File: config.mk
export PLATFORM = ihp-sg13g2
export DESIGN_NAME = id_ex_stage
export DESIGN_NICKNAME = d
export VERILOG_FILES = /design/src/rtl/id_ex_stage_pkg.sv /design/src/rtl/forward_unit.sv /design/src/rtl/id_ex_stage.sv
export SDC_FILE = /design/constraint.sdc
export NUM_CORES = 1
export LEC_CHECK = 0
export ABC_AREA = 1
export CORE_MARGIN = 20
export CORE_UTILIZATION = 40
export DETAILED_ROUTE_END_ITERATION = 8
export DONT_BUFFER_PORTS = 1
export PLACE_DENSITY = 0.53
export RECOVER_POWER = 100
export SLEW_MARGIN = 40
export SYNTH_ARGS = -nofsm -noshare
export SYNTH_HDL_FRONTEND = slang
export SYNTH_SLANG_ARGS = --single-unit
File: constraint.sdc
create_clock -name clk -period 1.8 [get_ports clk]
set_clock_uncertainty 0.15 [all_clocks]
set_input_delay 0.18 -clock clk [delete_from_list [all_inputs] [get_ports clk]]
set_output_delay 0.18 -clock clk [all_outputs]
set_load 0.03 [all_outputs]
File: src/rtl/id_ex_stage_pkg.sv
// Shared ID/EX definitions: control-bit positions, forward-select codes, ALUOp encodings.
package id_ex_stage_pkg;

  // Bit positions inside the 9-bit decoded control word.
  localparam int unsigned CTRL_W         = 9;
  localparam int unsigned CTRL_REG_WRITE = 8;
  localparam int unsigned CTRL_MEM_TO_REG = 7;
  localparam int unsigned CTRL_MEM_READ  = 6;
  localparam int unsigned CTRL_MEM_WRITE = 5;
  localparam int unsigned CTRL_BRANCH    = 4;
  localparam int unsigned CTRL_ALU_SRC   = 3;
  localparam int unsigned CTRL_REG_DST   = 2;
  localparam int unsigned CTRL_ALU_OP1   = 1;
  localparam int unsigned CTRL_ALU_OP2   = 0;

  // Width of the control slice handed on to EX/MEM.
  localparam int unsigned EX_CTRL_W = 5;

  // Operand source selected by the forwarding unit.
  typedef enum logic [1:0] {
    FWD_REG   = 2'b00,
    FWD_MEMWB = 2'b01,
    FWD_EXMEM = 2'b10
  } fwd_sel_e;

  // {alu_op1, alu_op2} encodings shared with the ALU control block.
  localparam logic [1:0] ALUOP_MEM    = 2'b00;
  localparam logic [1:0] ALUOP_BRANCH = 2'b01;
  localparam logic [1:0] ALUOP_RTYPE  = 2'b10;

endpackage

File: src/rtl/forward_unit.sv
// Operand forwarding select for one source register index.
module forward_unit
  import id_ex_stage_pkg::*;
#(
  parameter int unsigned RW = 5
) (
  input  logic [RW-1:0] idx,
  input  logic          exmem_reg_write,
  input  logic [RW-1:0] exmem_rd,
  input  logic          memwb_reg_write,
  input  logic [RW-1:0] memwb_rd,
  output fwd_sel_e      sel
);

  // Youngest producer wins; register 0 is hardwired and never forwarded.
  always_comb begin
    sel = FWD_REG;
    if (exmem_reg_write && (exmem_rd != '0) && (exmem_rd == idx)) begin
      sel = FWD_EXMEM;
    end else if (memwb_reg_write && (memwb_rd != '0) && (memwb_rd == idx)) begin
      sel = FWD_MEMWB;
    end
  end

endmodule

File: src/rtl/id_ex_stage.sv
// ID/EX pipeline register with operand forwarding and load-use stall detection.
module id_ex_stage
  import id_ex_stage_pkg::*;
#(
  parameter int unsigned DW = 32,
  parameter int unsigned RW = 5
) (
  input  logic                 clk,
  input  logic                 rst_n,
  input  logic [RW-1:0]        id_rs,
  input  logic [RW-1:0]        id_rt,
  input  logic [RW-1:0]        id_rd,
  input  logic [DW-1:0]        id_rdata1,
  input  logic [DW-1:0]        id_rdata2,
  input  logic [DW-1:0]        id_imm,
  input  logic [5:0]           id_funct,
  input  logic [CTRL_W-1:0]    id_ctrl,
  input  logic                 flush,
  input  logic                 exmem_reg_write,
  input  logic [RW-1:0]        exmem_rd,
  input  logic [DW-1:0]        exmem_result,
  input  logic                 memwb_reg_write,
  input  logic [RW-1:0]        memwb_rd,
  input  logic [DW-1:0]        memwb_result,
  output logic                 stall,
  output logic [DW-1:0]        ex_data1,
  output logic [DW-1:0]        ex_data2,
  output logic [5:0]           ex_funct,
  output logic                 ex_alu_op1,
  output logic                 ex_alu_op2,
  output logic [DW-1:0]        ex_store_data,
  output logic [RW-1:0]        ex_write_reg,
  output logic [EX_CTRL_W-1:0] ex_ctrl
);

  logic [RW-1:0]     ex_rs_q, ex_rt_q, ex_rd_q;
  logic [DW-1:0]     ex_rdata1_q, ex_rdata2_q, ex_imm_q;
  logic [5:0]        ex_funct_q;
  logic [CTRL_W-1:0] ex_ctrl_q;

  logic              load_bubble;
  fwd_sel_e          sel_a, sel_b;
  logic [DW-1:0]     fwd_a, fwd_b;

  // Load in EX whose destination feeds the instruction now in ID.
  always_comb begin
    stall = ex_ctrl_q[CTRL_MEM_READ] && (ex_rt_q != '0) &&
            ((ex_rt_q == id_rs) || (ex_rt_q == id_rt));
    load_bubble = flush || stall;
  end

  // ID/EX register; a killed or stalled slot becomes an all-zero bubble.
  always_ff @(posedge clk or negedge rst_n) begin
    if (!rst_n) begin
      ex_rs_q     <= '0;
      ex_rt_q     <= '0;
      ex_rd_q     <= '0;
      ex_rdata1_q <= '0;
      ex_rdata2_q <= '0;
      ex_imm_q    <= '0;
      ex_funct_q  <= '0;
      ex_ctrl_q   <= '0;
    end else if (load_bubble) begin
      ex_rs_q     <= '0;
      ex_rt_q     <= '0;
      ex_rd_q     <= '0;
      ex_rdata1_q <= '0;
      ex_rdata2_q <= '0;
      ex_imm_q    <= '0;
      ex_funct_q  <= '0;
      ex_ctrl_q   <= '0;
    end else begin
      ex_rs_q     <= id_rs;
      ex_rt_q     <= id_rt;
      ex_rd_q     <= id_rd;
      ex_rdata1_q <= id_rdata1;
      ex_rdata2_q <= id_rdata2;
      ex_imm_q    <= id_imm;
      ex_funct_q  <= id_funct;
      ex_ctrl_q   <= id_ctrl;
    end
  end

  forward_unit #(
    .RW(RW)
  ) u_fwd_a (
    .idx             (ex_rs_q),
    .exmem_reg_write (exmem_reg_write),
    .exmem_rd        (exmem_rd),
    .memwb_reg_write (memwb_reg_write),
    .memwb_rd        (memwb_rd),
    .sel             (sel_a)
  );

  forward_unit #(
    .RW(RW)
  ) u_fwd_b (
    .idx             (ex_rt_q),
    .exmem_reg_write (exmem_reg_write),
    .exmem_rd        (exmem_rd),
    .memwb_reg_write (memwb_reg_write),
    .memwb_rd        (memwb_rd),
    .sel             (sel_b)
  );

  // Operand muxes driven by the forwarding selects.
  always_comb begin
    fwd_a = ex_rdata1_q;
    fwd_b = ex_rdata2_q;
    case (sel_a)
      FWD_EXMEM: fwd_a = exmem_result;
      FWD_MEMWB: fwd_a = memwb_result;
      default:   fwd_a = ex_rdata1_q;
    endcase
    case (sel_b)
      FWD_EXMEM: fwd_b = exmem_result;
      FWD_MEMWB: fwd_b = memwb_result;
      default:   fwd_b = ex_rdata2_q;
    endcase
  end

  // EX-stage outputs derived from the registered slot.
  always_comb begin
    ex_data1      = fwd_a;
    ex_store_data = fwd_b;
    ex_data2      = ex_ctrl_q[CTRL_ALU_SRC] ? ex_imm_q : fwd_b;
    ex_write_reg  = ex_ctrl_q[CTRL_REG_DST] ? ex_rd_q : ex_rt_q;
    ex_funct      = ex_funct_q;
    ex_alu_op1    = ex_ctrl_q[CTRL_ALU_OP1];
    ex_alu_op2    = ex_ctrl_q[CTRL_ALU_OP2];
    ex_ctrl       = ex_ctrl_q[CTRL_REG_WRITE:CTRL_BRANCH];
  end

endmodule

==> impl_summary.md, run 1 <==
Cells and area
The count of antenna diodes in the layout is 0. The count of non-filler cells in the finished layout is 1,072. The final non-filler cell area is 17,800 um2. Compared with the post-synthesis result, the final layout area differs by 42.5%. The number of nets in the final layout is around 1.3k. The footprint of the multi-input gates is 5310 um2. The area taken by flip-flops and latches is 6190 um2.

The filler cells instantiated in the layout total 1,574. In the final layout, the share of cells above drive strength 1 is 0.251.

GRT
The first global-routing pass estimated 54,600 um of wire. The via count of the first global-routing pass is 6,581. The pin count of the biggest net entering global routing is 127.

The initial antenna violation count is 0. The global-route usage over all layers is 0.105. The final global-route overflow total is 0.

STA
Setup violations remaining at the end of the flow were counted as 92. The worst-margin pin slew is 890 ps. Across all setup checks in the final design, the least slack found is -184 ps.

The number of max-fanout violations in the final report was 6. The timing-limited maximum frequency is a little over 0.5 GHz. The final-report max-slew violation count came to 0.

The count of endpoints failing hold in the final timing report is 0. Setup repair after global routing could not meet its margin everywhere. The worst-case headroom to the max-slew limit is 0.645. The fraction of the cycle the final worst path needs is 1.10.

After layout, the minimum clock period comes to 1980 ps.

Power
The leakage power figure is 985 nW. The total power divided by cell area is 491 nW/um2. The peak supply drop is 7480 uV.

Synth
The synthesized netlist net count is 966. For this run, the register share of the synthesized area comes to 0.494. The number of standard cells after synthesis is about 760. The cell accounting for the most synthesized area is sg13g2_dfrbpq_1. After synthesis the netlist holds a flip-flop and latch count of about 130. For this run, the number of Yosys warnings is 1.

By area the synthesized netlist is led by sg13g2_dfrbpq_1, sg13g2_nand3_1, sg13g2_nor2b_1. After synthesis, the most frequently instantiated cells are sg13g2_nand3_1, sg13g2_nor2b_1, sg13g2_dfrbpq_1. The most used flip-flop cell after synthesis is sg13g2_dfrbpq_1.

The number of different library cells used by synthesis comes to 25. After synthesis, the mean cell area works out to roughly 16 um2. The share of the synthesized area in the top cell type is 0.494. The combined area of all synthesized cells is 12,500 um2. Among all cell types in the netlist, the one instantiated most often is sg13g2_nand3_1.

Floorplanning
The number of tap instances is 0. The initial cell density of the core is 0.408. The die is 217 um wide. The site row count is 46. During I/O placement, the number of pins put on the boundary was 320. The core region is 30,600 um2. The die covers between 40,000 and 50,000 um2. The die height is 217 um.

Place
The worst slack after detailed placement is 2.78 ps. The HPWL after detailed placement is 28,400 um. The number of cells after detailed placement is between 800 and 900. The placer's final routability congestion estimate is between 0.6 and 0.7. Buffers placed on the I/O ports in this run total 0. The post-detailed-placement cell area is 13,100 um2.

Worst setup path
Data on the critical path arrives at its endpoint at 1650 ps. The sort of element at the end of the critical path is an output pin. The worst setup path is launched from a register. The classification of the worst setup path is reg -> out.

The critical path required time is 1470 ps. The launch point of the worst path is ex_rt_q[2]. The worst register-to-register path begins at ex_rt_q[2]. Of all nets on the critical path, the largest fanout is 8.

Clocking
TritonCTS built the clock tree. The clock net sink count is 126. The number of clock buffers added by TritonCTS is 49. The buffer cell driving the clock tree root is sg13g2_buf_8. CTS built an H-tree with a depth of 5.

For the worst-skew pair, the clock arrives at the later sink with an insertion delay of approximately 370 ps. The clock-pin slew on the worst setup and hold paths is 20 ps. The clock passes through at most 3 buffers.

Drt
The number of detailed-routing iterations run before antenna repair is 4. The total wirelength of the detailed-routed design is between 30,000 and 40,000 um. The number of routed nets with antenna violations is 0.

The via count is 6,403. Dividing the detail-routed wire length by the instance count gives 35.9 um. After the first detailed-routing iteration, the DRC count stood at 260. In the routed layout, each cell is associated on average with a via count of between 5 and 6. The DRC violation count after routing is 0.

Hold path
The path class of the tightest hold or removal check is in -> reg. The startpoint identified for the worst hold timing path is flush.

Run status
The checks that failed: fanout limit, setup timing. The flow ran to the end, but the final reports show violations.

Run
The tool flagged a number of max-cap violations equal to 0.
[registers in the layout (all words and copies together), names as in the netlist]
signal	cells
ex_imm_q	32
ex_rdata1_q	32
ex_rdata2_q	32
ex_ctrl_q	9
ex_funct	6
ex_rd_q	5
ex_rs_q	5
ex_rt_q	5
[report_power, final]
| group | internal (mW) | total [mW] | switching (mW) |
|---|---|---|---|
| clock | 2.63 | 3.72 | 1.08 |
| sequential | 3.95 | 4.00 | 0.0535 |
| combinational | 0.487 | 1.02 | 0.530 |
| total | 7.06 | 8.73 | 1.67 |
[cells by family after synthesis]
kind of cell,Yosys count,synth area share
AND/OR/NAND/NOR,524,0.383
flip-flops,126,0.494
buffers and inverters,76,0.0837
XOR/XNOR,29,0.0337
AO/OA/AOI/OAI,5,0.00363
multiplexers,1,0.00145
[timing repair]
action,4_1_cts,5_1_grt
hold buffers,127,6
pin swaps,26,47
gates resized for setup,109,42
hold endpoints to repair,220,25
setup buffers,17,14
setup endpoints to repair,102,158
[through the flow]
stage                     power (mW)  utilization  TNS (ps)  hold slack (ps)
after global placement          4.73        0.428         0              121
after floorplan                 4.55            -         0              119
after CTS                       8.68        0.565    -11940             -202
after detailed placement        4.74        0.428         0              121
after global routing            8.98        0.581    -19600             42.7
final                           8.73        0.581     -8030             50.3
[final cells by class]
| class | instances | share of cell area |
|---|---|---|
| clock inverter | 2 | 0.000612 |
| multi-input combinational | 559 | 0.298 |
| clock buffer | 49 | 0.0845 |
| timing repair buffer | 328 | 0.266 |
| inverter | 8 | 0.00255 |
| sequential | 126 | 0.348 |
[critical path, stage by stage, from the launching register on]
cell,delay [ps]
sg13g2_dfrbpq_2,220
sg13g2_xnor2_1,110
sg13g2_nor2b_2,130
sg13g2_nand3_1,80
sg13g2_buf_4,120
sg13g2_buf_16,80
sg13g2_buf_16,70
sg13g2_buf_16,70
sg13g2_nand3_1,40
sg13g2_nand3_1,170
sg13g2_nand2_2,70
sg13g2_nand2_2,130
[per-layer routing]
| layer | share of wire | global-route usage | wire length, um | vias up |
|---|---|---|---|---|
| Metal5 | 0.00010 | 0 | 4 | - |
| Metal4 | 0.022 | 0.00206 | 860 | 2 |
| Metal3 | 0.47 | 0.172 | 17900 | 169 |
| Metal2 | 0.51 | 0.254 | 19700 | 3038 |
| Metal1 | - | - | - | 3194 |
[cells in the final DEF (no fill, tap or decap), types with 2 or more instances in the layout]
cell and count:
sg13g2_buf_4 58, sg13g2_buf_16 24, sg13g2_nor3_2 3, sg13g2_nor2_1 7
sg13g2_nand2b_1 66, sg13g2_buf_1 60, sg13g2_o21ai_1 4, sg13g2_dfrbpq_2 10
sg13g2_buf_8 55, sg13g2_nand2_2 62, sg13g2_nor2b_2 2, sg13g2_dlygate4sd3_1 131
sg13g2_nand3_1 199, sg13g2_xor2_1 9, sg13g2_nand2_1 46, sg13g2_nand4_1 3
sg13g2_xnor2_1 20, sg13g2_dfrbpq_1 116, sg13g2_inv_1 9, sg13g2_buf_2 49
sg13g2_nor2b_1 131
[final timing paths]
path,to,slack [ps],depth (start not counted)
max,ex_data2[19],-180,11
min,ex_rdata2_q[15],50,4
max reg2reg,ex_rdata2_q[1],110,11
min reg2reg,ex_rdata2_q[15],590,6
max in group asynchronous,ex_rdata2_q[21],210,2
min in group asynchronous,ex_imm_q[29],390,1
Note: power is estimated with default switching activity, not from simulation.
==> run 2, diff against run 1 <==
- RECOVER_POWER: 100 -> 25
==> impl_summary.md, run 2 (same netlist as run 1, synthesis figures left out) <==
Clocking
Counting the buffers created by CTS gives 49. Clock latency on the worst-skew pair, taken at its later pin, is 370 ps. The buffer cell driving the clock tree root is sg13g2_buf_8. The largest buffer count on any clock path is 3. Clock-pin slew was measured on the worst setup and hold paths at 20 ps.

The clock tree from TritonCTS is done. The number of H-tree levels is 5. The clock net sink count is 126.

STA
The final-report max-slew violation count is 0. Timing would allow up to 0.504 GHz. Setup repair after global routing could not meet its margin everywhere. The worst-margin pin slew is 889 ps. The count of endpoints failing hold in the final timing report is 0. Of the available clock period, the critical path in the final layout requires 1.10. The number of max-fanout violations in the final report is 6. Setup slack on the critical path of the routed design comes to -185 ps. The total setup violations reported at the end of the flow is 91. The worst-case headroom to the max-slew limit is 0.645. Counting I/O delays and the setup requirement, the final critical path takes 1990 ps.

Floorplanning
The number of tap instances is 0. For this design the top-level I/O count stands at 320. The site row count is 46. The core area is just over 30,000 um2. The initial utilization of the core area, before any placement, comes to 0.408. The die area is approximately 47,000 um2. The x dimension of the die is between 200 and 250 um. From bottom edge to top edge, the die measures 217 um.

Drt
After detailed routing, the number of remaining DRC violations is 0. Dividing the detail-routed via count by the number of cells gives 5.95. In this run, the number of DRC markers left after iteration 0 of detailed routing was about 250.

The number of detailed-routing iterations run before antenna repair is 4. After detailed routing, the average wire length per cell comes to 35.9 um. The total wirelength of the detailed-routed design is between 30,000 and 40,000 um. The routed layout has 6,380 vias. The number of routed nets with antenna violations is 0.

Worst setup path
Data arrives at the worst endpoint at ~1700 ps. STA classifies the critical path startpoint as a register. The worst setup path is captured at an output pin. The largest fanout on the critical path is 8. The critical path in this run is classified as reg -> out. The critical path required time is 1470 ps.

GRT
The first global-routing pass estimated about 55,000 um of wire. The pin count of the biggest net entering global routing is 127. The via count of the first global-routing pass is about 6.6k. In the global route stage, overall resource usage came out at 0.105. The initial antenna violation count was 0.

The final global-route overflow total is 0.

Cells and area
The area taken by flip-flops and latches is just over 6000 um2. After the last flow step, the layout net total stands at ~1.3k. The library cells used most frequently in the layout, excluding fill and tap cells, are sg13g2_nand3_1, sg13g2_nor2b_1, sg13g2_dlygate4sd3_1. Once layout is complete, the utilization of the core stands at 0.582. The library cell used most frequently in the layout, excluding fill and tap cells, is sg13g2_nand3_1. Summing all multi-input logic gate instances after layout gives between 5000 and 6000 um2. The largest registers in the layout are ex_imm_q (32), ex_rdata1_q (32), ex_rdata2_q (32). The fraction of layout cells with a size suffix above 1 is 0.251.

Counting the fill cells in the layout gives 1,571. The synthesis-to-layout area growth is 42.8%. The count of antenna diodes in the layout is 0.

After the flow finishes, the layout carries non-filler instances totaling 1,072.

Power
The peak supply drop is between 7000 and 8000 uV. Power spread over the standard cell area amounts to 490 nW/um2. The leakage power figure is 984 nW.

Place
In this run the tool buffered the top-level ports with 0 buffer cells. Routability-driven placement finished with a final weighted congestion of 0.638. Including well taps, the total number of placed cells is ~860. The HPWL after detailed placement is 28,400 um.

Run status
The run finished, with violations left. The checks that failed: fanout limit, setup timing.

Hold path
The min-delay analysis places its worst path in the category in -> reg.

Run
The number of max-cap violations is 0.
run 2: cell types whose count changed in the layout (fill, tap and decap cells not counted):
cell           before  now
sg13g2_buf_16      24   25
sg13g2_buf_2       49   48
run 2: worst paths after layout:
check                        startpoint         endpoint  slack, ps  cells past startpoint
setup / recovery             ex_rt_q[2]     ex_data2[19]       -190                     11
hold / removal                    flush  ex_rdata2_q[15]         50                      4
setup reg to reg             ex_rt_q[2]   ex_rdata2_q[1]        110                     11
hold reg to reg            ex_ctrl_q[6]  ex_rdata2_q[15]        590                      6
max in group asynchronous         rst_n  ex_rdata2_q[21]        210                      2
min in group asynchronous         rst_n     ex_imm_q[29]        390                      1
run 2: power by group:
part	switching, mW	internal, mW
sequential	0.0535	3.95
clock	1.08	2.63
combinational	0.530	0.491
run 2: timing repair:
action | 4_1_cts | 5_1_grt
pin swaps | 26 | 47
gates resized for setup | 109 | 42
setup buffers | 17 | 14
hold buffers | 127 | 6
endpoints found under the hold margin | 220 | 25
endpoints found under the setup margin | 102 | 158
run 2: area by class of cell:
class | count | area share
timing repair buffer | 328 | 0.268
multi-input combinational | 559 | 0.297
sequential | 126 | 0.347
inverter | 8 | 0.00254
clock buffer | 49 | 0.0843
clock inverter | 2 | 0.000610
run 2: worst max-delay path: stages (launching register included):
cell             delay, ps
sg13g2_dfrbpq_2        220
sg13g2_xnor2_1         110
sg13g2_nor2b_2         130
sg13g2_nand3_1          80
sg13g2_buf_4           120
sg13g2_buf_16           80
sg13g2_buf_16           70
sg13g2_buf_16           70
sg13g2_nand3_1          40
sg13g2_nand3_1         170
sg13g2_nand2_2          70
sg13g2_nand2_2         130
run 2: per-layer routing:
layer	global-route usage	part of all wire	vias up	wire, um
Metal3	0.172	0.47	145	17900
Metal5	0	0.00010	-	4
Metal2	0.254	0.52	3040	19800
Metal4	0.00206	0.019	2	724
Metal1	-	-	3193	-
run 2: through the flow:
step | setup WS (ps) | setup TNS, ps | instance area, um2 | hold WS, ps | power, mW
3_5_place_dp | 2.78 | 0 | 13100 | 121 | 4.74
5_1_grt | -281 | -19600 | 17800 | 42.7 | 8.99
4_1_cts | -182 | -11940 | 17300 | -202 | 8.68
2_1_floorplan | 193 | 0 | 12500 | 119 | 4.55
6_report | -185 | -8010 | 17800 | 49.0 | 8.73
3_3_place_gp | 16.0 | 0 | 13100 | 121 | 4.73
==> run 3, diff against run 2 <==
- PLACE_DENSITY: 0.53 -> 0.54
==> impl_summary.md, run 3 (same netlist as run 1, synthesis figures left out) <==
Floorplanning
The site row count is 46. Measured along the x axis, the die boundary spans 217 um. The flow inserted 0 tap cells.

The floorplan step defined a core boundary enclosing 30,600 um2. The initial utilization of the core area, before any placement, comes to 0.408. The die covers 47,000 um2. The floorplan step set the die height to 217 um.

The count of boundary I/O pins is 320.

Drt
The sum of Metal4 wire segment lengths after detailed routing is between 1000 and 1500 um. Summed over all nets, wire length on Metal3 after detailed routing comes to 17,800 um. For this block, the initial DRC count from the detailed router was 293. Before antenna repair, the detailed router went through 4 iterations. After detailed routing, the wire length on Metal2 is approximately 20,000 um. The number of routed nets with antenna violations is 0.

After detailed routing, the average wire length per cell comes to 36.5 um. The DRC violation count after routing is 0. The routed design has 38,900 um of wire. The via count is between 6k and 7k.

The routed via count divided by cell count is 6.06. The highest metal layer used by the detailed router is Metal4.

Clocking
The cell sitting at the root of the clock tree is a sg13g2_buf_8. The H-tree was split into 5 levels. TritonCTS built the clock tree. At the later pin of the worst-skew pair, clock insertion delay measures between 300 and 400 ps.

The clock net in this run drives a total of roughly 130 sinks. Buffers inserted during clock tree synthesis total 49. After clock tree synthesis, the clock-pin slew on the worst setup and hold paths is 20 ps. The clock passes through at most 3 buffers.

Cells and area
Counting the fill cells in the layout gives 1,508. The library cell used most frequently in the layout, excluding fill and tap cells, is sg13g2_nand3_1. In the final layout, the registers with the most flip-flops are ex_imm_q (32), ex_rdata1_q (32), ex_rdata2_q (32). 0 antenna diodes ended up in the layout.

In the layout the commonest cells are sg13g2_nand3_1, sg13g2_dlygate4sd3_1, sg13g2_nor2b_1. The fraction of layout cells with a size suffix above 1 is 0.264. The synthesis-to-layout area growth is 46.6%. At the end of the flow the core is filled with cells to 0.598. At the end of the flow, the number of nets in the layout was about 1.3k. After routing the design area is 18,300 um2.

Worst setup path
The classification of the worst setup path is reg -> out. The setup slack on the worst flop-to-flop path is 130 ps. The worst setup path is captured at an output pin. Data arrives at the worst endpoint at approximately 1600 ps. The largest fanout on the critical path is 8.

The type of origin of the critical path is a register. The critical path required time is 1470 ps.

GRT
The via count of the first global-routing pass came to approximately 6.5k. The initial antenna violation count is 0. In the global route stage, overall resource usage came out at 0.106. The final global-route overflow total is 0. The pin count of the biggest net entering global routing is 127. The wire length of the first global-routing pass is 54,700 um.

Place
The post-detailed-placement cell area is 13,100 um2. The congestion estimate from routability-driven global placement came to 0.635. The HPWL after detailed placement is between 20,000 and 30,000 um. Input and output buffers added on the ports amount to 0.

STA
The number of max-fanout violations in the final report is 4. The timing-limited maximum frequency is 0.511 GHz. At the pin with the least slew margin, the transition time is 1180 ps. The count of endpoints failing hold in the final timing report is 0.

The fraction of the cycle the final worst path needs is 1.09. The worst pin sits at a relative slew slack of 0.531. The setup TNS is -7100 ps.

Setup repair after global routing could not meet its margin everywhere. The total setup violations reported at the end of the flow is 95. The time the final worst path needs with I/O delays and setup is 1960 ps.

The slack of the critical path is -156 ps. The final-report max-slew violation count is 0.

Run status
The checks that failed: fanout limit, setup timing. The flow ran to the end, but the final reports show violations.

Power
In this run the power density over the cells is 478 nW/um2. The peak supply drop is 7420 uV. The leakage power figure is about 970 nW.

Hold path
The path class of the lowest-slack min-delay path is in -> reg.

Run
Max-cap violations in this run came to 0.
## run 3: changes by cell type in the layout (fill, tap and decap cells not counted), moves of 2 or more
| cell | before | now |
|---|---|---|
| sg13g2_buf_8 | 55 | 66 |
| sg13g2_buf_4 | 58 | 47 |
| sg13g2_buf_1 | 60 | 42 |
| sg13g2_dlygate4sd3_1 | 131 | 134 |
| sg13g2_nand2b_2 | 1 | 3 |
| sg13g2_buf_16 | 25 | 35 |
| sg13g2_nand2b_1 | 66 | 64 |
## run 3: path summary, 6_finish.rpt
check / start / to / cells after the start
setup / recovery: ex_rt_q[4] / ex_data2[26] / 11
hold / removal: id_rd[1] / ex_rd_q[1] / 2
setup reg to reg: ex_rt_q[0] / ex_imm_q[31] / 9
hold reg to reg: ex_rt_q[3] / ex_ctrl_q[2] / 6
max in group asynchronous: rst_n / ex_rdata2_q[8] / 3
min in group asynchronous: rst_n / ex_rdata2_q[16] / 1
## run 3: worst max-delay path, stage by stage, from the launching register on
cell and delay, ps:
sg13g2_dfrbpq_2 200, sg13g2_xnor2_1 100, sg13g2_nand2_1 90, sg13g2_nor2b_2 70, sg13g2_nand3_1 110, sg13g2_buf_8 150
sg13g2_buf_8 90, sg13g2_buf_8 80, sg13g2_nand3_1 40, sg13g2_nand3_1 160, sg13g2_nand2_2 60, sg13g2_nand2_2 120
## run 3: through the flow
step / instances / hold WS, ps / setup slack (ps) / total power, mW
2_1_floorplan: 761 / 119 / 193 / 4.55
3_3_place_gp: 856 / 121 / 37.5 / 4.73
3_5_place_dp: 856 / 121 / 20.2 / 4.74
4_1_cts: 1057 / -204 / -144 / 8.70
5_1_grt: 1066 / 95.2 / -278 / 9.00
6_report: 1066 / 124 / -156 / 8.76
## run 3: what timing repair did
action | 4_1_cts | 5_1_grt
setup buffers | 20 | 5
hold endpoints to repair | 252 | 23
cloned | 0 | 0
resized for setup | 127 | 54
setup endpoints to repair | 96 | 156
hold buffers | 131 | 5
pin swaps | 34 | 28
## run 3: area by class of cell
type                            count  area (um2)  area share
Sequential cell                   126        6190       0.338
Multi-Input combinational cell    559        5310       0.290
Timing Repair Buffer              322        5240       0.286
Clock buffer                       49        1500      0.0822
Inverter                            8        47.2     0.00258
Clock inverter                      2        10.9    0.000595
## run 3: layer usage
metal	up-vias	GRT usage
Metal3	197	0.173
Metal5	-	0
Metal4	0	0.00140
Metal2	3071	0.260
Metal1	3187	-
## run 3: power by group
part           internal [mW]  switching [mW]
sequential              3.95          0.0537
clock                   2.63            1.09
combinational          0.508           0.529
total                   7.09            1.67
